[src/rtl/conv_ctrl_pkg.sv]
// +----------------------------------------------------------------------+
// | conv_ctrl_pkg                                                        |
// | Shared states, mux selects and sequencing constants for the          |
// | convolution controller.                                              |
// | Rev 1.0                                                              |
// +----------------------------------------------------------------------+
`default_nettype none

package conv_ctrl_pkg;

    typedef enum logic [3:0] {
        IDLE  = 4'd0,
        INIT  = 4'd1,
        FLT   = 4'd2,
        WIN   = 4'd3,
        MASK  = 4'd4,
        MAC   = 4'd5,
        WB    = 4'd6,
        SLIDE = 4'd7,
        DONE  = 4'd8
    } state_t;

    localparam logic [1:0] SEL_X = 2'd0;
    localparam logic [1:0] SEL_Y = 2'd1;
    localparam logic [1:0] SEL_Z = 2'd2;

    localparam int MAC_LEN   = 16;
    localparam int POSITIONS = 13;
    localparam int WIN_ROWS  = 4;

    function automatic int ptr_width(input int n);
        return (n > 1) ? $clog2(n) : 1;
    endfunction

endpackage

`default_nettype wire

[src/rtl/conv_ctrl_if.sv]
// +----------------------------------------------------------------------+
// | conv_ctrl_if                                                         |
// | Controller <-> convolution datapath control bundle.                  |
// | Rev 1.0                                                              |
// +----------------------------------------------------------------------+
`default_nettype none

interface conv_ctrl_if #(
    parameter int N = 4
);
    logic            start;
    logic            cout3;
    logic            cout5;
    logic            busy;
    logic            done;
    logic [1:0]      sel;
    logic            wr, shift, en10, en12, rst12;
    logic            rst3, rst5, rst6, rst7, rst8, rst9, rst11, rstN;
    logic            en3, en5, en6, en7, en8, en9, en11;
    logic [15:0]     en2;
    logic [15:0]     en4;
    logic [16*N-1:0] en1;

    // Master is the controller; slave is the datapath/stimulus side.
    modport master (
        input  start, cout3, cout5,
        output busy, done, sel, wr, shift, en10, en12, rst12,
               rst3, rst5, rst6, rst7, rst8, rst9, rst11, rstN,
               en3, en5, en6, en7, en8, en9, en11, en2, en4, en1
    );
    modport slave (
        output start, cout3, cout5,
        input  busy, done, sel, wr, shift, en10, en12, rst12,
               rst3, rst5, rst6, rst7, rst8, rst9, rst11, rstN,
               en3, en5, en6, en7, en8, en9, en11, en2, en4, en1
    );
endinterface

`default_nettype wire

[src/rtl/ctrl_en_decode.sv]
// +----------------------------------------------------------------------+
// | ctrl_en_decode                                                       |
// | Combinational decode of filter/window/mask load enables.             |
// | Rev 1.0                                                              |
// +----------------------------------------------------------------------+
`default_nettype none

module ctrl_en_decode
    import conv_ctrl_pkg::*;
#(
    parameter int N  = 4,
    parameter int PW = 2
) (
    input  state_t          state_i,
    input  logic [PW-1:0]   p_i,
    input  logic [1:0]      q_i,
    input  logic [1:0]      r_i,
    output logic [16*N-1:0] en1_o,
    output logic [15:0]     en2_o,
    output logic [15:0]     en4_o
);

    for (genvar pe = 0; pe < N; pe++) begin : g_pe
        assign en1_o[16*pe +: 16] = (state_i == FLT && p_i == PW'(pe))
                                  ? (16'h000F << {q_i, 2'b00}) : 16'h0000;
    end

    always_comb begin
        en2_o = 16'h0000;
        en4_o = 16'h0000;
        case (state_i)
            WIN:     en2_o = 16'h000F << {r_i, 2'b00};
            // A slide brings one new column into the last row slot.
            SLIDE:   en2_o = 16'hF000;
            MASK:    en4_o = 16'hFFFF;
            default: ;
        endcase
    end

endmodule

`default_nettype wire

[src/rtl/conv_controller.sv]
// +----------------------------------------------------------------------+
// | conv_controller                                                      |
// | Sequencing FSM for the convolution datapath (filter, window, MAC).   |
// | Rev 1.0                                                              |
// +----------------------------------------------------------------------+
`default_nettype none

module conv_controller
    import conv_ctrl_pkg::*;
#(
    parameter int N = 4
) (
    input  logic       clk,
    input  logic       rst,
    conv_ctrl_if.master bus
);

    localparam int PW = ptr_width(N);

    state_t        state_q, state_d;
    logic [PW-1:0] p_q, p_d;
    logic [1:0]    q_q, q_d;
    logic [1:0]    r_q, r_d;

    always_ff @(posedge clk) begin
        if (rst) begin
            state_q <= IDLE;
            p_q     <= '0;
            q_q     <= '0;
            r_q     <= '0;
        end else begin
            state_q <= state_d;
            p_q     <= p_d;
            q_q     <= q_d;
            r_q     <= r_d;
        end
    end

    always_comb begin
        state_d = state_q;
        p_d     = p_q;
        q_d     = q_q;
        r_d     = r_q;
        case (state_q)
            IDLE:  if (bus.start) state_d = INIT;
            INIT: begin
                p_d     = '0;
                q_d     = '0;
                r_d     = '0;
                state_d = FLT;
            end
            FLT: begin
                q_d = q_q + 2'd1;
                if (q_q == 2'd3) begin
                    p_d = p_q + 1'b1;
                    if (p_q == PW'(N - 1)) state_d = WIN;
                end
            end
            WIN: begin
                r_d = r_q + 2'd1;
                if (r_q == 2'(WIN_ROWS - 1)) state_d = MASK;
            end
            MASK:  state_d = MAC;
            MAC:   if (bus.cout5) state_d = WB;
            WB:    state_d = bus.cout3 ? DONE : SLIDE;
            SLIDE: state_d = MASK;
            DONE:  state_d = IDLE;
            default: state_d = IDLE;
        endcase
    end

    always_comb begin
        bus.busy  = (state_q != IDLE);
        bus.done  = 1'b0;
        bus.sel   = SEL_X;
        bus.wr    = 1'b0;
        bus.shift = 1'b0;
        bus.en10  = 1'b0;
        bus.en12  = 1'b0;
        bus.rst12 = 1'b0;
        bus.rst3  = 1'b0;
        bus.rst5  = 1'b0;
        bus.rst6  = 1'b0;
        bus.rst7  = 1'b0;
        bus.rst8  = 1'b0;
        bus.rst9  = 1'b0;
        bus.rst11 = 1'b0;
        bus.rstN  = 1'b0;
        bus.en3   = 1'b0;
        bus.en5   = 1'b0;
        bus.en6   = 1'b0;
        bus.en7   = 1'b0;
        bus.en8   = 1'b0;
        bus.en9   = 1'b0;
        bus.en11  = 1'b0;
        case (state_q)
            INIT: begin
                bus.rst3  = 1'b1;
                bus.rst5  = 1'b1;
                bus.rst6  = 1'b1;
                bus.rst7  = 1'b1;
                bus.rst8  = 1'b1;
                bus.rst9  = 1'b1;
                bus.rst11 = 1'b1;
                bus.rst12 = 1'b1;
                bus.rstN  = 1'b1;
            end
            FLT: begin
                bus.sel = SEL_Z;
                bus.en7 = 1'b1;
                bus.en8 = 1'b1;
            end
            WIN: begin
                bus.en6  = 1'b1;
                bus.en11 = 1'b1;
            end
            MASK: bus.rst5 = 1'b1;
            MAC: begin
                bus.en5  = 1'b1;
                bus.en12 = 1'b1;
            end
            WB: begin
                bus.sel   = SEL_Y;
                bus.wr    = 1'b1;
                bus.en10  = 1'b1;
                bus.en9   = 1'b1;
                bus.rst12 = 1'b1;
            end
            SLIDE: begin
                bus.shift = 1'b1;
                bus.en3   = 1'b1;
                bus.en6   = 1'b1;
            end
            DONE: bus.done = 1'b1;
            default: ;
        endcase
    end

    ctrl_en_decode #(
        .N  (N),
        .PW (PW)
    ) u_decode (
        .state_i (state_q),
        .p_i     (p_q),
        .q_i     (q_q),
        .r_i     (r_q),
        .en1_o   (bus.en1),
        .en2_o   (bus.en2),
        .en4_o   (bus.en4)
    );

endmodule

`default_nettype wire

[src/flat_wrapper.sv]
// flat-port wrapper written by rule: the top's interface ports become plain ports
module conv_controller_flat import conv_ctrl_pkg::*;
#(
    parameter int N = 4
)
  (clk, rst, bus_start, bus_cout3, bus_cout5, bus_busy, bus_done, bus_sel, bus_wr, bus_shift, bus_en10, bus_en12, bus_rst12, bus_rst3, bus_rst5, bus_rst6, bus_rst7, bus_rst8, bus_rst9, bus_rst11, bus_rstN, bus_en3, bus_en5, bus_en6, bus_en7, bus_en8, bus_en9, bus_en11, bus_en2, bus_en4, bus_en1);
  conv_ctrl_if #(.N(N)) bus_i ();
  input  logic clk;
  input  logic rst;
  input wire logic [$bits(bus_i.start)-1:0] bus_start;
  input wire logic [$bits(bus_i.cout3)-1:0] bus_cout3;
  input wire logic [$bits(bus_i.cout5)-1:0] bus_cout5;
  output wire logic [$bits(bus_i.busy)-1:0] bus_busy;
  output wire logic [$bits(bus_i.done)-1:0] bus_done;
  output wire logic [$bits(bus_i.sel)-1:0] bus_sel;
  output wire logic [$bits(bus_i.wr)-1:0] bus_wr;
  output wire logic [$bits(bus_i.shift)-1:0] bus_shift;
  output wire logic [$bits(bus_i.en10)-1:0] bus_en10;
  output wire logic [$bits(bus_i.en12)-1:0] bus_en12;
  output wire logic [$bits(bus_i.rst12)-1:0] bus_rst12;
  output wire logic [$bits(bus_i.rst3)-1:0] bus_rst3;
  output wire logic [$bits(bus_i.rst5)-1:0] bus_rst5;
  output wire logic [$bits(bus_i.rst6)-1:0] bus_rst6;
  output wire logic [$bits(bus_i.rst7)-1:0] bus_rst7;
  output wire logic [$bits(bus_i.rst8)-1:0] bus_rst8;
  output wire logic [$bits(bus_i.rst9)-1:0] bus_rst9;
  output wire logic [$bits(bus_i.rst11)-1:0] bus_rst11;
  output wire logic [$bits(bus_i.rstN)-1:0] bus_rstN;
  output wire logic [$bits(bus_i.en3)-1:0] bus_en3;
  output wire logic [$bits(bus_i.en5)-1:0] bus_en5;
  output wire logic [$bits(bus_i.en6)-1:0] bus_en6;
  output wire logic [$bits(bus_i.en7)-1:0] bus_en7;
  output wire logic [$bits(bus_i.en8)-1:0] bus_en8;
  output wire logic [$bits(bus_i.en9)-1:0] bus_en9;
  output wire logic [$bits(bus_i.en11)-1:0] bus_en11;
  output wire logic [$bits(bus_i.en2)-1:0] bus_en2;
  output wire logic [$bits(bus_i.en4)-1:0] bus_en4;
  output wire logic [$bits(bus_i.en1)-1:0] bus_en1;
  assign bus_i.start = bus_start;
  assign bus_i.cout3 = bus_cout3;
  assign bus_i.cout5 = bus_cout5;
  assign bus_busy = bus_i.busy;
  assign bus_done = bus_i.done;
  assign bus_sel = bus_i.sel;
  assign bus_wr = bus_i.wr;
  assign bus_shift = bus_i.shift;
  assign bus_en10 = bus_i.en10;
  assign bus_en12 = bus_i.en12;
  assign bus_rst12 = bus_i.rst12;
  assign bus_rst3 = bus_i.rst3;
  assign bus_rst5 = bus_i.rst5;
  assign bus_rst6 = bus_i.rst6;
  assign bus_rst7 = bus_i.rst7;
  assign bus_rst8 = bus_i.rst8;
  assign bus_rst9 = bus_i.rst9;
  assign bus_rst11 = bus_i.rst11;
  assign bus_rstN = bus_i.rstN;
  assign bus_en3 = bus_i.en3;
  assign bus_en5 = bus_i.en5;
  assign bus_en6 = bus_i.en6;
  assign bus_en7 = bus_i.en7;
  assign bus_en8 = bus_i.en8;
  assign bus_en9 = bus_i.en9;
  assign bus_en11 = bus_i.en11;
  assign bus_en2 = bus_i.en2;
  assign bus_en4 = bus_i.en4;
  assign bus_en1 = bus_i.en1;
  conv_controller #(.N(N)) u_core (.clk(clk), .rst(rst), .bus(bus_i));
endmodule
[config.mk]
export PLATFORM = asap7
export DESIGN_NAME = conv_controller_flat
export DESIGN_NICKNAME = d
export VERILOG_FILES = /design/src/rtl/conv_ctrl_pkg.sv /design/src/rtl/conv_ctrl_if.sv /design/src/rtl/ctrl_en_decode.sv /design/src/rtl/conv_controller.sv /design/src/flat_wrapper.sv
export SDC_FILE = /design/constraint.sdc
export NUM_CORES = 1
export LEC_CHECK = 0
export BUFFER_PORTS_ARGS = -buffer_cell BUFx3_ASAP7_75t_R
export CAP_MARGIN = 20
export CORE_MARGIN = 2.5
export CORE_UTILIZATION = 30
export CORNER = TC
export DETAILED_ROUTE_END_ITERATION = 12
export GPL_ROUTABILITY_DRIVEN = 0
export SKIP_LAST_GASP = 1
export SLEW_MARGIN = 20
export SYNTH_ARGS = -nofsm -noshare
export SYNTH_HDL_FRONTEND = slang
export SYNTH_SLANG_ARGS = --single-unit
[constraint.sdc]
# times in ps, capacitances in fF
create_clock -name clk -period 400 [get_ports clk]
set_input_delay 80 -clock clk [delete_from_list [all_inputs] [get_ports clk]]
set_output_delay 80 -clock clk [all_outputs]
set_load 2 [all_outputs]
[asap7_excerpts/config.mk]
# Excerpt of asap7/config.mk
# The design's config.mk overrides what is set with ?=.
export DONT_USE_CELLS          = *x1p*_ASAP7* *xp*_ASAP7*
export DONT_USE_CELLS          += SDF* ICG*
export IO_PLACER_H             ?= M4
export IO_PLACER_V             ?= M5
export PLACE_DENSITY ?= 0.60
export MIN_ROUTING_LAYER       ?= M2
export MIN_CLK_ROUTING_LAYER   ?= M4
export MAX_ROUTING_LAYER       ?= M7
[asap7_excerpts/tech.lef]
# Excerpt of asap7/lef/asap7_tech_1x_201209.lef
LAYER M2
  TYPE ROUTING ;
  DIRECTION HORIZONTAL ;
  WIDTH 0.018 ;
  PITCH 0.045 0.036 ;
END M2
LAYER M3
  TYPE ROUTING ;
  DIRECTION VERTICAL ;
  PITCH 0.036 ;
  WIDTH 0.018 ;
END M3
LAYER M4
  TYPE ROUTING ;
  DIRECTION HORIZONTAL ;
  PITCH 0.048 ;
  WIDTH 0.024 ;
END M4
LAYER M5
  TYPE ROUTING ;
  DIRECTION VERTICAL ;
  PITCH 0.048 ;
  WIDTH 0.024 ;
END M5
LAYER M6
  TYPE ROUTING ;
  DIRECTION HORIZONTAL ;
  PITCH 0.064 ;
  WIDTH 0.032 ;
END M6
LAYER M7
  TYPE ROUTING ;
  DIRECTION VERTICAL ;
  PITCH 0.064 ;
  WIDTH 0.032 ;
  TYPE ROUTING ;
  DIRECTION VERTICAL ;
END M7
# Excerpt of asap7/lef/asap7sc7p5t_28_R_1x_220121a.lef
SITE asap7sc7p5t
  CLASS CORE ;
  SIZE 0.054 BY 0.270 ;
END asap7sc7p5t
[asap7_excerpts/setRC.tcl]
# Excerpt of asap7/setRC.tcl
# kohm/um and fF/um, for estimates until the routed wires are extracted.
set_layer_rc -layer M2 -resistance 4.62311E-02 -capacitance 1.84542E-01
set_layer_rc -layer M3 -resistance 3.63251E-02 -capacitance 1.53955E-01
set_layer_rc -layer M4 -resistance 2.03083E-02 -capacitance 1.89434E-01
set_layer_rc -layer M5 -resistance 1.93005E-02 -capacitance 1.71593E-01
set_layer_rc -layer M6 -resistance 1.18619E-02 -capacitance 1.76146E-01
set_layer_rc -layer M7 -resistance 1.25311E-02 -capacitance 1.47030E-01
set_wire_rc -signal -resistance 3.23151E-02 -capacitance 1.73323E-01
set_wire_rc -clock -resistance 5.13971E-02 -capacitance 1.44549E-01
[asap7_excerpts/cells.lib]
/* Parts of the Liberty data used for synthesis and timing (excerpt, values as in the source). It
   holds, for a selection of cell families, the type with the most instances after synthesis of the
   first run. Some cells of the worst setup path after synthesis of the first run are included.
   Delay tables are given for some arcs of that path, cut to the rows and columns near its slews and
   loads. Further tables are examples, with their first few index points only. Units and nominal
   conditions, the same in each file, are given once. Other cells, attributes and tables are
   omitted. */
/* asap7/lib/NLDM/asap7sc7p5t_INVBUF_RVT_TT_nldm_220122.lib.gz */
library (asap7sc7p5t_INVBUF_RVT_TT_nldm_211120) {
  delay_model : table_lookup;
  capacitive_load_unit (1,ff);
  leakage_power_unit : "1pW";
  time_unit : "1ps";
  voltage_unit : "1V";
  input_threshold_pct_fall : 50;
  input_threshold_pct_rise : 50;
  nom_temperature : 25;
  nom_voltage : 0.7;
  output_threshold_pct_fall : 50;
  output_threshold_pct_rise : 50;
  slew_lower_threshold_pct_fall : 10;
  slew_lower_threshold_pct_rise : 10;
  slew_upper_threshold_pct_fall : 90;
  slew_upper_threshold_pct_rise : 90;
  operating_conditions (PVT_0P7V_25C) {
    process : 1;
    temperature : 25;
    voltage : 0.7;
  }
  lu_table_template (delay_template_7x7_x1) {
    variable_1 : input_net_transition;
    variable_2 : total_output_net_capacitance;
  }
  power_lut_template (power_template_7x7_x1) {
    variable_1 : input_transition_time;
    variable_2 : total_output_net_capacitance;
  }
  cell (BUFx2_ASAP7_75t_R) {
    area : 0.0729;
    leakage_power () {
      value : 136.426;
    }
    pin (Y) {
      direction : output;
      function : "A";
      max_capacitance : 92.16;
      timing () {
        related_pin : "A";
        timing_sense : positive_unate;
        timing_type : combinational;
        cell_rise (delay_template_7x7_x1) {
          index_1 ("20, 40, 80");
          index_2 ("1.44, 2.88");
          values ( \
            "22.2077, 25.515", \
            "27.6291, 31.04", \
            "34.9755, 38.488" \
          );
        }
      }
      internal_power () {
        related_pin : "A";
        rise_power (power_template_7x7_x1) {
          index_1 ("5, 10, 20");
          index_2 ("1.44, 2.88");
          values ( \
            "0.173793, 0.182104", \
            "0.170148, 0.177769", \
            "0.162561, 0.167426" \
          );
        }
      }
    }
    pin (A) {
      direction : input;
      capacitance : 0.534279;
      rise_capacitance : 0.534279;
      fall_capacitance : 0.53423;
    }
  }
  cell (INVx1_ASAP7_75t_R) {
    area : 0.04374;
    leakage_power () {
      value : 51.1588;
    }
    pin (Y) {
      direction : output;
      function : "!A";
      max_capacitance : 46.08;
      timing () {
        related_pin : "A";
        timing_sense : negative_unate;
        timing_type : combinational;
        cell_fall (delay_template_7x7_x1) {
          index_1 ("20, 40");
          index_2 ("2.88, 5.76");
          values ( \
            "18.4017, 27.697", \
            "24.5832, 35.049" \
          );
        }
      }
    }
    pin (A) {
      direction : input;
      capacitance : 0.619928;
      rise_capacitance : 0.619928;
      fall_capacitance : 0.619647;
    }
  }
  cell (INVx4_ASAP7_75t_R) {
    area : 0.08748;
    pin (Y) {
      direction : output;
      function : "!A";
      max_capacitance : 184.32;
      timing () {
        related_pin : "A";
        timing_sense : negative_unate;
        timing_type : combinational;
        cell_rise (delay_template_7x7_x1) {
          index_1 ("20, 40");
          index_2 ("2.88, 5.76");
          values ( \
            "11.1416, 14.9496", \
            "14.9641, 20.2065" \
          );
        }
      }
    }
    pin (A) {
      direction : input;
      capacitance : 2.33645;
      rise_capacitance : 2.3361;
      fall_capacitance : 2.33645;
    }
  }
}
/* asap7/lib/NLDM/asap7sc7p5t_OA_RVT_TT_nldm_211120.lib.gz */
library (asap7sc7p5t_OA_RVT_TT_nldm_211120) {
  cell (OA21x2_ASAP7_75t_R) {
    area : 0.10206;
    leakage_power () {
      value : 177.822;
    }
    pin (Y) {
      direction : output;
      function : "(A1 * B) + (A2 * B)";
      max_capacitance : 92.16;
    }
    pin (A1) {
      direction : input;
      capacitance : 0.554684;
      rise_capacitance : 0.547145;
      fall_capacitance : 0.554684;
    }
    pin (A2) {
      direction : input;
      capacitance : 0.584891;
      rise_capacitance : 0.583924;
      fall_capacitance : 0.584891;
    }
    pin (B) {
      direction : input;
      capacitance : 0.572654;
      rise_capacitance : 0.572654;
      fall_capacitance : 0.565111;
    }
  }
}
/* asap7/lib/NLDM/asap7sc7p5t_SEQ_RVT_TT_nldm_220123.lib */
library (asap7sc7p5t_SEQ_RVT_TT_nldm_220123) {
  lu_table_template (delay_template_7x7) {
    variable_1 : input_net_transition;
    variable_2 : total_output_net_capacitance;
  }
  power_lut_template (passive_power_template_7x1) {
    variable_1 : input_transition_time;
  }
  cell (DFFHQNx1_ASAP7_75t_R) {
    area : 0.2916;
    leakage_power () {
      value : 229.737;
    }
    pin (QN) {
      direction : output;
      function : "IQN";
      max_capacitance : 46.08;
      timing () {
        related_pin : "CLK";
        timing_sense : non_unate;
        timing_type : rising_edge;
        cell_rise (delay_template_7x7) {
          index_1 ("5, 10");
          index_2 ("2.88, 5.76");
          values ( \
            "59.6949, 73.0025", \
            "61.4278, 74.7336" \
          );
        }
      }
    }
    pin (CLK) {
      direction : input;
      capacitance : 0.474736;
      rise_capacitance : 0.474467;
      fall_capacitance : 0.474736;
      internal_power () {
        when : "(!D * !QN)";
        fall_power (passive_power_template_7x1) {
          index_1 ("5, 10, 20");
          values ( \
            "0.573837, 0.570405, 0.564506" \
          );
        }
      }
    }
    pin (D) {
      direction : input;
      capacitance : 0.558822;
      rise_capacitance : 0.558822;
      fall_capacitance : 0.555706;
    }
    ff (IQN,IQNN) {
      clocked_on : "CLK";
      next_state : "!D";
    }
  }
}
/* asap7/lib/NLDM/asap7sc7p5t_SIMPLE_RVT_TT_nldm_211120.lib.gz */
library (asap7sc7p5t_SIMPLE_RVT_TT_nldm_211120) {
  lu_table_template (delay_template_7x7_x1) {
    variable_1 : input_net_transition;
    variable_2 : total_output_net_capacitance;
  }
  cell (AND3x1_ASAP7_75t_R) {
    area : 0.08748;
    leakage_power () {
      value : 100.76;
    }
    pin (Y) {
      direction : output;
      function : "(A * B * C)";
      max_capacitance : 46.08;
      timing () {
        related_pin : "C";
        timing_sense : positive_unate;
        timing_type : combinational;
        cell_rise (delay_template_7x7_x1) {
          index_1 ("5, 10, 20, 40");
          index_2 ("1.44, 2.88, 5.76");
          values ( \
            "27.0503, 33.5195, 45.324", \
            "28.0267, 34.4878, 46.3021", \
            "29.7683, 36.2138, 48.0218", \
            "32.7618, 39.3041, 51.1692" \
          );
        }
      }
    }
    pin (A) {
      direction : input;
      capacitance : 0.589755;
      rise_capacitance : 0.589102;
      fall_capacitance : 0.589755;
    }
    pin (B) {
      direction : input;
      capacitance : 0.553015;
      rise_capacitance : 0.553015;
      fall_capacitance : 0.541101;
    }
    pin (C) {
      direction : input;
      capacitance : 0.55229;
      rise_capacitance : 0.55229;
      fall_capacitance : 0.539277;
    }
  }
  cell (OR3x2_ASAP7_75t_R) {
    area : 0.10206;
    pin (Y) {
      direction : output;
      function : "(A) + (B) + (C)";
      max_capacitance : 92.16;
      timing () {
        related_pin : "A";
        timing_sense : positive_unate;
        timing_type : combinational;
        cell_fall (delay_template_7x7_x1) {
          index_1 ("20, 40, 80");
          index_2 ("1.44, 2.88, 5.76");
          values ( \
            "36.3587, 40.5017, 47.1283", \
            "42.4764, 46.6006, 53.2146", \
            "52.5045, 56.7362, 63.5344" \
          );
        }
      }
    }
    pin (A) {
      direction : input;
      capacitance : 0.59146;
      rise_capacitance : 0.59146;
      fall_capacitance : 0.590717;
    }
    pin (B) {
      direction : input;
      capacitance : 0.551112;
      rise_capacitance : 0.539741;
      fall_capacitance : 0.551112;
    }
    pin (C) {
      direction : input;
      capacitance : 0.58047;
      rise_capacitance : 0.568895;
      fall_capacitance : 0.58047;
    }
  }
}
=== After elaboration in Yosys (flattened, before gate mapping) ===
Cells that the tools add are included.

* Add/subtract/negate cells: 3
* Equal/unequal tests: 18
* Shift operators: 2
* Multiplexer cells: 28
* Reduce and logical (&&, ||, !) cells: 14

{| class="wikitable"
|+ Operator list
! operator !! count
|-
| $mux W16 || 5
|-
| $pmux W16 S2 || 1
|-
| $pmux W4 S8 || 1
|-
| $shl A4 B4 Y16 const A || 2
|-
| $mux W4 || 6
|-
| $eq A4 B3 Y1 const B || 4
|-
| $pmux W2 S2 || 4
|-
| $mux W1 || 10
|-
| $eq A2 B2 Y1 const B || 4
|-
| $eq A4 B2 Y1 const B || 2
|-
| $add A2 B1 Y2 const B || 3
|-
| $ne A2 B1 Y1 const B || 3
|-
| $reduce_or A2 Y1 || 3
|-
| $reduce_and A5 Y1 || 1
|-
| $eq A4 B1 Y1 const B || 1
|-
| $eq A4 B4 Y1 const B || 1
|-
| $logic_and A1 B1 Y1 || 4
|-
| $logic_not A4 Y1 || 1
|-
| $ne A2 B2 Y1 const B || 2
|-
| $reduce_bool A2 Y1 || 2
|-
| $reduce_bool A4 Y1 || 1
|-
| $eq A2 B1 Y1 const B || 1
|-
| $logic_not A2 Y1 || 1
|-
| $mux W2 || 1
|-
| $reduce_and A2 Y1 || 1
|}

* Flip-flop bits (word level): 10
* Input port bits: 5
* Output and inout bits: 120
* Logic and storage cells: 69

=== Depth between registers and ports, before layout ===
Gate-level depths: netlist of the first run.

* Depth in word-level cells: 4
* Mapped depth: 7
* Depth with buffers taken out: 5

=== Modules after synthesis ===
Synthesis of the first run repeated with hierarchy kept, for this count alone.

* Cell total of the unflattened synthesis: 219
* Area total of the unflattened synthesis: 20.441 µm²

{| class="wikitable"
|+ By module, submodules not included
! module !! times used !! cells an instance !! area each (µm²)
|-
| conv_controller || 1 || 104 || 11.241
|-
| ctrl_en_decode || 1 || 115 || 9.200
|}

=== Worst setup path after synthesis of the first run ===
Ideal clock, no wire load.

* Kind: reg2out
* From: reg u_core.state_q[0]
* To: out bus_en1[33]
* Data arrival time: 244.4 ps
* Setup slack: 75.6 ps
* Stages on the path, launching flop included: 7
* Cell sequence: DFFHQNx1 > INVx1 > OR3x2 > INVx4 > AND3x1 > AND3x1 > BUFx2

* Word-level cells in the longest chain between the ends: 3

{| class="wikitable"
|+ Ends and longest elaborated chain
! element !! line !! RTL
|-
| start, declared || conv_controller.sv:20 || <nowiki>state_t state_q, state_d;</nowiki>
|-
| start signal, assigned || conv_controller.sv:32 || <nowiki>state_q <= state_d;</nowiki>
|-
| $eq A4 B2 Y1 || ctrl_en_decode.sv:24 || <nowiki>assign en1_o[16*pe +: 16] = (state_i == FLT && p_i == PW'(pe))</nowiki>
|-
| $logic_and A1 B1 Y1 || ctrl_en_decode.sv:24 ||
|-
| $mux W16 || ctrl_en_decode.sv:25 || <nowiki>? (16'h000F << {q_i, 2'b00}) : 16'h0000;</nowiki>
|-
| end, declared || flat_wrapper.sv:38 || <nowiki>output wire logic [$bits(bus_i.en1)-1:0] bus_en1;</nowiki>
|}

Every way passes these cells.

=== Worst setup path after layout of the first run ===
* From: reg u_core.state_q[2]
* To: out bus_en4[11]

* Word-level cells in the longest chain between the ends: 2

{| class="wikitable"
|+ Ends and longest elaborated chain
! element !! line !! RTL
|-
| $eq A4 B3 Y1 || ctrl_en_decode.sv:31 || <nowiki>case (state_i)</nowiki>
|-
| $mux W16 || ctrl_en_decode.sv:31 ||
|-
| end, declared || flat_wrapper.sv:37 || <nowiki>output wire logic [$bits(bus_i.en4)-1:0] bus_en4;</nowiki>
|}

Every way passes these cells.

=== Cells and area after synthesis of the first run, for the excerpt's cell types ===
{| class="wikitable"
|+ Instances and area
! cell !! count !! area of all instances (µm²)
|-
| BUFx2 || 91 || 6.634
|-
| INVx1 || 17 || 0.744
|-
| AND3x1 || 11 || 0.962
|-
| DFFHQNx1 || 10 || 2.916
|-
| OA21x2 || 6 || 0.612
|-
| OR3x2 || 1 || 0.102
|-
| INVx4 || 1 || 0.087
|-
| types not in the excerpt (26) || 71 || 8.413
|-
| all cells || 208 || 20.470
|}

=== Worst setup path after synthesis of the first run, arc by arc ===
Ideal clock, no wire load.

* Kind: reg2out
* Launch clock arrival: 0.0 ps

{| class="wikitable"
|+ Arc by arc
! cell !! timing arc !! edge in and out !! input transition (ps) !! fanout !! output load (fF) !! cell delay (ps) !! output arrival (ps)
|-
| DFFHQNx1 || CLK -> QN || rise -> rise || 0.0 || 5 || 3.22 || 59.5 || 59.5
|-
| INVx1 || A -> Y || rise -> fall || 39.9 || 6 || 3.25 || 25.9 || 85.4
|-
| OR3x2 || A -> Y || fall -> fall || 30.0 || 3 || 3.43 || 44.8 || 130.2
|-
| INVx4 || A -> Y || fall -> rise || 21.5 || 6 || 4.83 || 14.1 || 144.3
|-
| AND3x1 || C -> Y || rise -> rise || 16.1 || 4 || 2.07 || 31.9 || 176.2
|-
| AND3x1 || C -> Y || rise -> rise || 25.1 || 4 || 3.60 || 40.0 || 216.2
|-
| BUFx2 || A -> Y || rise -> rise || 37.3 || 1 || 2.00 || 28.2 || 244.4
|}

* Data arrival time: 244.4 ps
* Required time: 320.0 ps
* Setup slack: 75.6 ps

==> results of run 1 <==
==> power by group through the flow <==
stage	combinational (µW)	sequential (µW)	clock [µW]
floorplan	190	47.5	0
global placement	244	49.3	0
detailed placement	245	49.4	0
CTS	245	48.0	23.6
global route	254	48.6	25.1
finish	241	47.9	23.6
==> per-stage QoR <==
stage | instances | hold slack (ps) | power (µW) | util, % | setup slack (ps)
finish | 303 | 49.3 | 313 | 41.0 | 28.7
global route | 303 | 47.9 | 328 | 41.0 | 12.3
floorplan | 208 | 72.5 | 238 | - | 75.6
global placement | 299 | 76.4 | 293 | 40.5 | 78.4
CTS | 303 | 49.7 | 317 | 41.0 | 26.6
detailed placement | 299 | 77.8 | 294 | 40.5 | 74.7
==> synthesized netlist by cell type, drive strengths merged <==
master  instances  area share (%)
NAND2           5             2.4
OR2             4             1.9
AND3           14             6.2
AND2            8             3.8
AO32            3             1.8
AO222           1            0.85
BUF            97              37
OA211           2             1.1
AND4            9             4.8
AOI221          1             1.0
DFFHQN         10              14
OA21            6             3.0
OR4             2             1.0
INV            18             4.1
OR3             6             2.6
OR5             1            0.64
AOI21           3             1.7
NOR2            6             2.6
AO21            6             2.6
AND5            3             4.3
OA31            2             2.1
AO22            1            0.64
==> cell type report <==
type	instances	area, µm²
Fill cell	356	37.9
Timing Repair Buffer	130	11.4
Multi-Input combinational cell	83	9.21
Sequential cell	10	2.92
Tap cell	58	1.69
Inverter	18	0.831
Clock buffer	4	0.335
==> per-layer routing <==
layer,vias up,wire length (µm)
M1,677,-
M2,864,214
M3,163,265
M4,66,140
M5,0,88
M6,0,0
M7,-,0
==> state kept, by name, summed over array words and instances, names as in the netlist <==
signal / flops
u_core.p_q: 2
u_core.q_q: 2
u_core.r_q: 2
u_core.state_q: 4
==> cells by family (layout without fill, tap and decap cells) <==
family                 Yosys count  count (layout)  share of synthesized area [%]
buffers and inverters          115             152                           40.7
and+or+nand+nor                 58              58                           30.2
AOI/OAI and AO/OA               25              25                           14.8
DFF                             10              10                           14.2
==> how the worst max path moves through the flow <==
| stage | start | cells past startpoint | slack (ps) | to |
|---|---|---|---|---|
| 4_1_cts | u_core.state_q[0] | 6 | 27 | bus_en1[34] |
| 2_1_floorplan | u_core.state_q[0] | 6 | 76 | bus_en1[33] |
| 6_report | u_core.state_q[2] | 5 | 29 | bus_en4[11] |
| 3_3_place_gp | u_core.state_q[0] | 6 | 78 | bus_en1[32] |
| 5_1_grt | u_core.state_q[0] | 6 | 12 | bus_en1[42] |
| 3_5_place_dp | u_core.state_q[0] | 6 | 75 | bus_en1[42] |
==> worst max-delay path: cells and delay by family, from the launching register on <==
family        cells  cell delay (ps)
simple gates      1               69
buf+inv           4              115
flops             1               63
==> summary.md, run 1 <==
| Metric | Value |
|---|---|
| Critical Setup Path Class | `register to output pin` |
| Area of the core | `around 64 µm²` |
| Switching Fraction | `45.6%` |
| M2 usage | `about 7.6%` |
| Number of global-route vias before repair | `about 1700` |
| Clock power frac | `under 10%` |
| GRT M4 Usage | `between 4 and 5%` |
| Rows | `29` |
| Die area | `176 µm²` |
| TritonCTS buffer count | `3` |
| GR Util M3 | `under 10%` |
| Hold worst-path end | `u_core.r_q[1]` |
| Clock Latency Late Sink | `between 40 and 50 ps` |
| Ports | `approximately 130` |
| CTS tree | `built` |
| Largest net degree at the start of global routing | `18` |
| Remaining antenna violation count | `0` |
| #FFs+latches synth | `10` |
| HP Class | `input port to register` |
| Starting Density | `approximately a third` |
| Leak Pwr | `about 0.036 µW` |
| Worst Path Arrival | `291 ps` |
| Pre-antenna DRT Iters | `3` |
| PD cells | `11900 mW/mm²` |
| Yosys warning total | `1` |
| CP dominant cell by count | `BUFx3` |
| Final Hold Vio Count | `0` |
| Unique masters post-synth | `33` |
| Clk slew on worst S/H paths | `22 ps` |
| Hold Buf Count CTS | `0` |
| Drt initial violations | `56` |
| Worst path max stage delay | `just under 70 ps` |
| Leading cell types in the layout, fill and taps excluded | `BUFx3, INVx1, AND3x1` |
| Synthesized area per cell | `~0.098 µm²` |
| Measured slew at the worst slew-check pin | `between 90 and 100 ps` |
| Post-synthesis cell count | `between 200 and 250` |
| Nets@finish | `251` |
| CTS Buffer Depth | `2` |
| Post-DR wirelength/cell | `~2.3 µm` |
| DR DRC count | `0` |
| Relative slew slack | `~72%` |
| Required time of the critical path | `320 ps` |
| Crit. End Element | `output pin` |
| Final min period | `around 370 ps` |
| Final period utilization | `92.8%` |
| First-pass GRT wire length | `between 1 and 1.5 mm` |
| Total number of vias | `1770` |
| Peak VDD IR | `about 0.002 V` |
| Worst Hold Launch | `rst` |
| FF-to-FF path depth | `5` |
| Syn_nets | `between 200 and 250` |
| # clock sinks | `10` |
| Clk_skew | `2.27 ps` |
| CP max FO | `13` |
| Worst hold path cell count | `2` |
| Design area | `26.4 µm²` |
| Logic pwr share | `77.1%` |
| Post-DP HPWL | `between 600 and 700 µm` |
| Synth Cell Area | `about 20 µm²` |
| CTS root buf | `BUFx2` |
| Die width | `13.3 µm` |
| Post-CTS resize count | `0` |
| Internal | `about 170 µW` |
| GRT busiest layer | `M2` |
| Worst-path cell chain | `BUFx3 -> INVx1 -> AND4x1 -> BUFx3 -> BUFx3` |
| Slowest CP cell | `AND4x1` |
| Seq pwr share | `between 15 and 20%` |
| Die height | `about 13 µm` |
| Sw Pwr | `between 100 and 150 µW` |
| Total gr overflow | `0` |
| Share of cells above drive strength 1 | `about 70%` |
| H-tree depth | `1` |
| Cell Area, Placed | `around 26 µm²` |
| Post-synthesis sequential area ratio | `between 10% and 20%` |
| Status | `finished, final reports clean` |
| RR Endpoint | `u_core.state_q[0]` |
| RR Startpoint | `u_core.state_q[2]` |
| Fin Setup TNS | `0 ps` |
| RSZ-0062 raised after global routing | `false` |
| Postcts setup bufs | `0` |
| Diode count | `0` |
| Port bufs | `approximately 120` |
| Overall routing resource usage | `4.60%` |
| Fmax | `between 2000 and 3000 MHz` |
| Vias per cell | `5.84` |
| Final setup fails | `0` |
| Area Growth Syn to Fin | `28.8%` |
| Drt total wl | `708 µm` |
| R2R Setup Slk | `137 ps` |
| Commonest non-fill, non-tap cell in the layout | `BUFx3` |
| Max Slew Vio Count | `0` |
| Max Cap Viol | `0` |
| Crit path launch type | `register` |
(Power assumes the default switching activity.)
==> inputs of run 2 (changes only) <==
- PLACE_DENSITY: not set -> 0.65
- SYNTH_HIERARCHICAL: not set -> 1
- SYNTH_MINIMUM_KEEP_SIZE: not set -> 0
- clock period: 400 -> 310 ps (I/O delays scaled with it)
==> summary.md, run 2 <==
| Metric | Value |
|---|---|
| Max reg flops | `4` |
| Seq pwr share | `a little over an eighth` |
| Internal | `240 µW` |
| Synth top area share | `32.5%` |
| Vias per cell | `6.02` |
| Total number of vias | `1938` |
| DR DRC count | `0` |
| Post-synth top area cell | `BUFx2` |
| Pre-CTS setup slack | `about 32 ps` |
| Yosys warning total | `34` |
| Critical Setup Path Class | `register to output pin` |
| Crit path launch type | `register` |
| Hold worst-path end | `u_core/q_q[0]` |
| Unique masters post-synth | `31` |
| Pre-antenna DRT Iters | `2` |
| Drt initial violations | `23` |
| Overall routing resource usage | `about 4.8%` |
| CP max FO | `8` |
| R2R Setup Slk | `56 ps` |
| CTS root buf | `BUFx2` |
| Final period utilization | `98.5%` |
| Final Hold Vio Count | `0` |
| Area of the core | `64.3 µm²` |
| Logic pwr share | `80.1%` |
| Final setup fails | `0` |
| Clock power frac | `6.7%` |
| Finished Layout Cells | `about 320` |
| Number of global-route vias before repair | `approximately 1700` |
| Die area | `176 µm²` |
| Clock Latency Late Sink | `roughly 40 ps` |
| RR Endpoint | `u_core/state_q[0]` |
| Synth Cell Area | `just over 20 µm²` |
| Sw Pwr | `about 200 µW` |
| GRT M4 Usage | `under 10%` |
| Leak Pwr | `between 0.03 and 0.04 µW` |
| Synth cell count leaders | `BUFx2, AND3x1, INVx1` |
| Leading cell types in the layout, fill and taps excluded | `BUFx3, INVx1, AND3x1` |
| Share of cells above drive strength 1 | `between 70% and 80%` |
| Top reg by flops | `u_core/state_q` |
| RR Startpoint | `u_core/state_q[3]` |
| Ranking of synthesized cells by area | `BUFx2, DFFHQNx1, AND3x1` |
| Post-synth top flop | `DFFHQNx1` |
| Hold Buf Count CTS | `0` |
| CTS Buffer Depth | `2` |
| GR Util M3 | `a little over 10%` |
| Post-synthesis cell count | `around 220` |
| Status | `finished, final reports clean` |
| Die height | `~13 µm` |
| Fmax | `3270 MHz` |
| Sequential cell area | `between 2 and 3 µm²` |
| Relative slew slack | `about four fifths` |
| FF-to-FF path depth | `5` |
| Worst Path Arrival | `~240 ps` |
| PD cells | `roughly 16000 mW/mm²` |
| Worst setup margin | `between 4 and 5 ps` |
| Post-DR wirelength/cell | `around 2.3 µm` |
| Required time of the critical path | `~250 ps` |
| Ys async rst share | `0%` |
| Peak VDD IR | `0.00324 V` |
| Synthesized area per cell | `roughly 0.093 µm²` |
| Final min period | `305 ps` |
| Nets@finish | `270` |
| Worst Hold Launch | `rst` |
| Die width | `between 10 and 15 µm` |
| Final Util | `around 43%` |
| Starting Density | `around a third` |
| Diode count | `0` |
| Max Cap Viol | `0` |
| Largest net degree at the start of global routing | `17` |
| Post-DP HPWL | `around 640 µm` |
| # clock sinks | `10` |
| Worst hold slack | `35.2 ps` |
| Syn_nets | `224` |
| Measured slew at the worst slew-check pin | `68.4 ps` |
| CP Launch Point | `u_core/state_q[2]` |
| HP Class | `input port to register` |
| Commonest non-fill, non-tap cell in the layout | `BUFx3` |
| CTS tree | `built` |
| Max Slew Vio Count | `0` |
| Placed Cells | `a little over 300` |
| Remaining antenna violation count | `0` |
| Post-synthesis sequential area ratio | `14.3%` |
| Area Growth Syn to Fin | `35.6%` |
| Fill cell total of the finished layout | `between 300 and 400` |
| Clk slew on worst S/H paths | `21 ps` |
| GRT busiest layer | `M3` |
| Multi-input gate area | `9.62 µm²` |
| Ports | `125` |
| Worst hold path cell count | `2` |
| Rows | `29` |
| RSZ-0062 raised after global routing | `true` |
| M2 usage | `under 10%` |
| Clk_skew | `2.57 ps` |
| First-pass GRT wire length | `~1.1 mm` |
| #FFs+latches synth | `10` |
| Most common cell in the netlist | `BUFx2` |
| Switching Fraction | `46.0%` |
| Port bufs | `~120` |
| H-tree depth | `1` |
| Crit. End Element | `output pin` |
| Drt total wl | `around 740 µm` |
| Overall Power | `444 µW` |
| Total gr overflow | `0` |
| TritonCTS buffer count | `3` |
-- run 2: worst max-delay path by stage --
stage                             end  depth (start not counted)
after floorplan           bus_en1[49]                          7
after global placement      bus_rst12                          5
after detailed placement  bus_en4[15]                          5
after CTS                 bus_en1[63]                          5
after global routing      bus_en4[10]                          6
final                      bus_en4[1]                          6
-- run 2: final cells by class --
type / instances / area share (%)
well taps: 58 / 6.10
clock buffers: 4 / 1.21
flip-flops and latches: 10 / 10.5
repair buffers: 135 / 43.2
inverters: 22 / 4.00
multi-input cells: 92 / 34.7
repair inverters: 1 / 0.210
-- run 2: routing by layer --
layer,routed length [µm],up-vias
M7,0,-
M6,0,0
M5,124,0
M4,82,107
M3,354,203
M2,174,905
M1,-,723
-- run 2: kinds of logic (layout without fill, tap and decap cells) --
kind of cell              after synthesis  in the layout  synth area share [%]
and+or+nand+nor                        71             72                  33.7
DFF                                    10             10                  14.3
xor gates and xnor gates                1              1                 0.785
buffers and inverters                 118            162                  41.2
AOI/OAI and AO/OA                      19             19                  10.1
-- run 2: repair_timing --
action / in CTS / in global routing
gates resized for setup: 4 / 14
endpoints found under the setup margin: 73 / 60
pin swaps: 1 / 1
setup buffers: 3 / 2
gates cloned: 1 / 1
-- run 2: power by group through the flow --
stage          clock network (µW)  registers [µW]  logic [µW]
3_5_place_dp                    0            60.4         334
5_1_grt                      31.5            59.0         372
2_1_floorplan                   0            63.8         257
6_report                     29.7            58.7         355
3_3_place_gp                    0            60.3         334
4_1_cts                      30.3            58.7         352
-- run 2: worst max-delay path, stage by stage, from the launching register on --
cell	delay (ps)
DFFHQNx1	59
INVx2	18
BUFx6f	21
INVx2	6
OR4x1	46
INVx2	26
BUFx3	26
-- run 2: through the flow --
step	area (µm²)	TNS [ps]
2_1_floorplan	20.5	0
3_3_place_gp	26.2	0
3_5_place_dp	26.2	0
4_1_cts	27.1	-6.42
5_1_grt	27.7	-28.8
6_report	27.7	0
==> inputs of run 3 (changes only) <==
- CTS_BUF_LIST: not set -> BUFx16f_ASAP7_75t_R
==> summary.md, run 3 (same netlist as run 2, synthesis figures left out) <==
| Metric | Value |
|---|---|
| Status | `finished, final reports clean` |
| GRT busiest layer | `M3` |
| Final Hold Vio Count | `0` |
| Commonest non-fill, non-tap cell in the layout | `BUFx3` |
| Vias per cell | `5.92` |
| CP delay by family, top | `buffers and inverters` |
| Seq pwr share | `approximately an eighth` |
| CP max FO | `16` |
| Leak Pwr | `~0.038 µW` |
| Die area | `about 180 µm²` |
| Relative slew slack | `just over 70%` |
| Final setup fails | `0` |
| Measured slew at the worst slew-check pin | `89.0 ps` |
| Number of global-route vias before repair | `1718` |
| Worst Hold Launch | `rst` |
| Max Slew Vio Count | `0` |
| HP Class | `input port to register` |
| PD cells | `around 18000 mW/mm²` |
| Port bufs | `around 120` |
| Crit path launch type | `register` |
| Top reg by flops | `u_core/state_q` |
| Area Growth Syn to Fin | `36.2%` |
| RR Endpoint | `u_core/state_q[2]` |
| Worst Path Arrival | `237 ps` |
| Crit. End Element | `output pin` |
| Total gr overflow | `0` |
| Clk slew on worst S/H paths | `8 ps` |
| GR Util M3 | `slightly below 10%` |
| Logic pwr share | `approximately 70%` |
| CP dominant cell by count | `INVx2` |
| Share of cells above drive strength 1 | `between 60% and 70%` |
| TritonCTS buffer count | `3` |
| Nets@finish | `between 200 and 300` |
| Critical Setup Path Class | `register to output pin` |
| First-pass GRT wire length | `between 1 and 1.5 mm` |
| Die height | `~13 µm` |
| Worst hold slack | `about 44 ps` |
| Final period utilization | `96.5%` |
| FF-to-FF path depth | `5` |
| Worst path max stage delay | `54 ps` |
| # clock sinks | `10` |
| Buf/Inv on CP | `5` |
| Worst-path cell chain | `INVx2 -> BUFx6f -> INVx1 -> OR4x1 -> INVx2 -> BUFx3` |
| Placed Cells | `between 300 and 400` |
| Hold Buf Count CTS | `0` |
| Total number of vias | `1882` |
| Max reg flops | `4` |
| CTS tree | `built` |
| Peak VDD IR | `0.00399 V` |
| Post-DR wirelength/cell | `~2.3 µm` |
| Rows | `29` |
| H-tree depth | `1` |
| Finished Layout Cells | `around 320` |
| Remaining antenna violation count | `0` |
| Fin Setup TNS | `0 ps` |
| Switching Fraction | `a little over two fifths` |
| R2R Setup Slk | `roughly 40 ps` |
| M2 usage | `around 6.3%` |
| Internal | `286 µW` |
| DR DRC count | `0` |
| Overall routing resource usage | `4.68%` |
| Slowest CP cell | `DFFHQNx1` |
| Worst hold path cell count | `2` |
| RR Startpoint | `u_core/state_q[3]` |
| Post-DP HPWL | `642 µm` |
| CTS root buf | `BUFx16f` |
| RSZ-0062 raised after global routing | `false` |
| Largest net degree at the start of global routing | `17` |
| Die width | `13.3 µm` |
| Clk_skew | `roughly 1.1 ps` |
| Required time of the critical path | `248 ps` |
| GRT M4 Usage | `roughly 3.0%` |
| CP Launch Point | `u_core/state_q[2]` |
| Max Cap Viol | `0` |
| Fill cell total of the finished layout | `362` |
| Final min period | `roughly 300 ps` |
| Diode count | `0` |
| Starting Density | `31.8%` |
| Clock power frac | `about 18%` |
| CTS Buffer Depth | `2` |
| Hold worst-path end | `u_core/q_q[0]` |
| Pre-antenna DRT Iters | `2` |
| Leading cell types in the layout, fill and taps excluded | `BUFx3, AND3x1, INVx1` |
| Clock Latency Late Sink | `35 ps` |
| Fmax | `approximately 3300 MHz` |
| Ports | `approximately 130` |
| Sw Pwr | `around 200 µW` |
| Area of the core | `between 60 and 70 µm²` |
| Drt total wl | `~700 µm` |
| Drt initial violations | `52` |
==> run 3: cell types whose count changed in the layout (fill, tap and decap cells not counted), sizes merged <==
| cell | change |
|---|---|
| BUF | -3 |
| AND3 | -1 |
==> run 3: power by group through the flow <==
stage	logic [µW]	registers [µW]	clock network (µW)
3_5_place_dp	334	60.4	0
5_1_grt	360	60.0	89.3
2_1_floorplan	257	63.8	0
3_3_place_gp	334	60.3	0
4_1_cts	347	59.6	88.1
6_report	343	59.6	87.5
==> run 3: area by class of cell <==
class | count | area, µm² | area share [%]
Clock buffer | 3 | 0.962 | 3.46
Inverter | 22 | 1.06 | 3.82
Clock inverter | 1 | 0.0583 | 0.209
Tap cell | 58 | 1.69 | 6.07
Multi-Input combinational cell | 91 | 9.40 | 33.8
Timing Repair Buffer | 133 | 11.8 | 42.2
Sequential cell | 10 | 2.92 | 10.5
==> run 3: repair_timing <==
| action | 4_1_cts | 5_1_grt |
|---|---|---|
| resized for setup | 2 | 3 |
| setup buffers | 3 | 0 |
| endpoints found under the setup margin | 21 | 33 |
==> run 3: layer usage <==
layer	vias to the layer above	routed length, µm
M2	883	171
M3	181	346
M4	105	75
M1	713	-
M6	0	0
M5	0	125
M7	-	0
==> run 3: worst max path at each step <==
stage / end / cells after the start
after floorplan: bus_en1[49] / 7
after global placement: bus_rst12 / 5
after detailed placement: bus_en4[15] / 5
after CTS: bus_en1[46] / 5
after global routing: bus_en4[7] / 6
final: bus_en4[15] / 6
==> run 3: worst reg2reg max path, stage delays in order (launching register included) <==
cell      delay [ps]
DFFHQNx1          55
BUFx3             34
AND4x1            71
AOI221x1          42
INVx1             27
OA21x2            28
==> run 3: per-stage QoR <==
step           worst slack [ps]  utilization, %  power, µW  cell area [µm²]
6_report                   10.8            43.3        490             27.8
5_1_grt                   0.922            43.3        509             27.8
4_1_cts                    2.76            42.9        495             27.6
3_5_place_dp               32.4            40.7        395             26.2
3_3_place_gp               33.4            40.7        394             26.2
2_1_floorplan              3.47               -        321             20.5
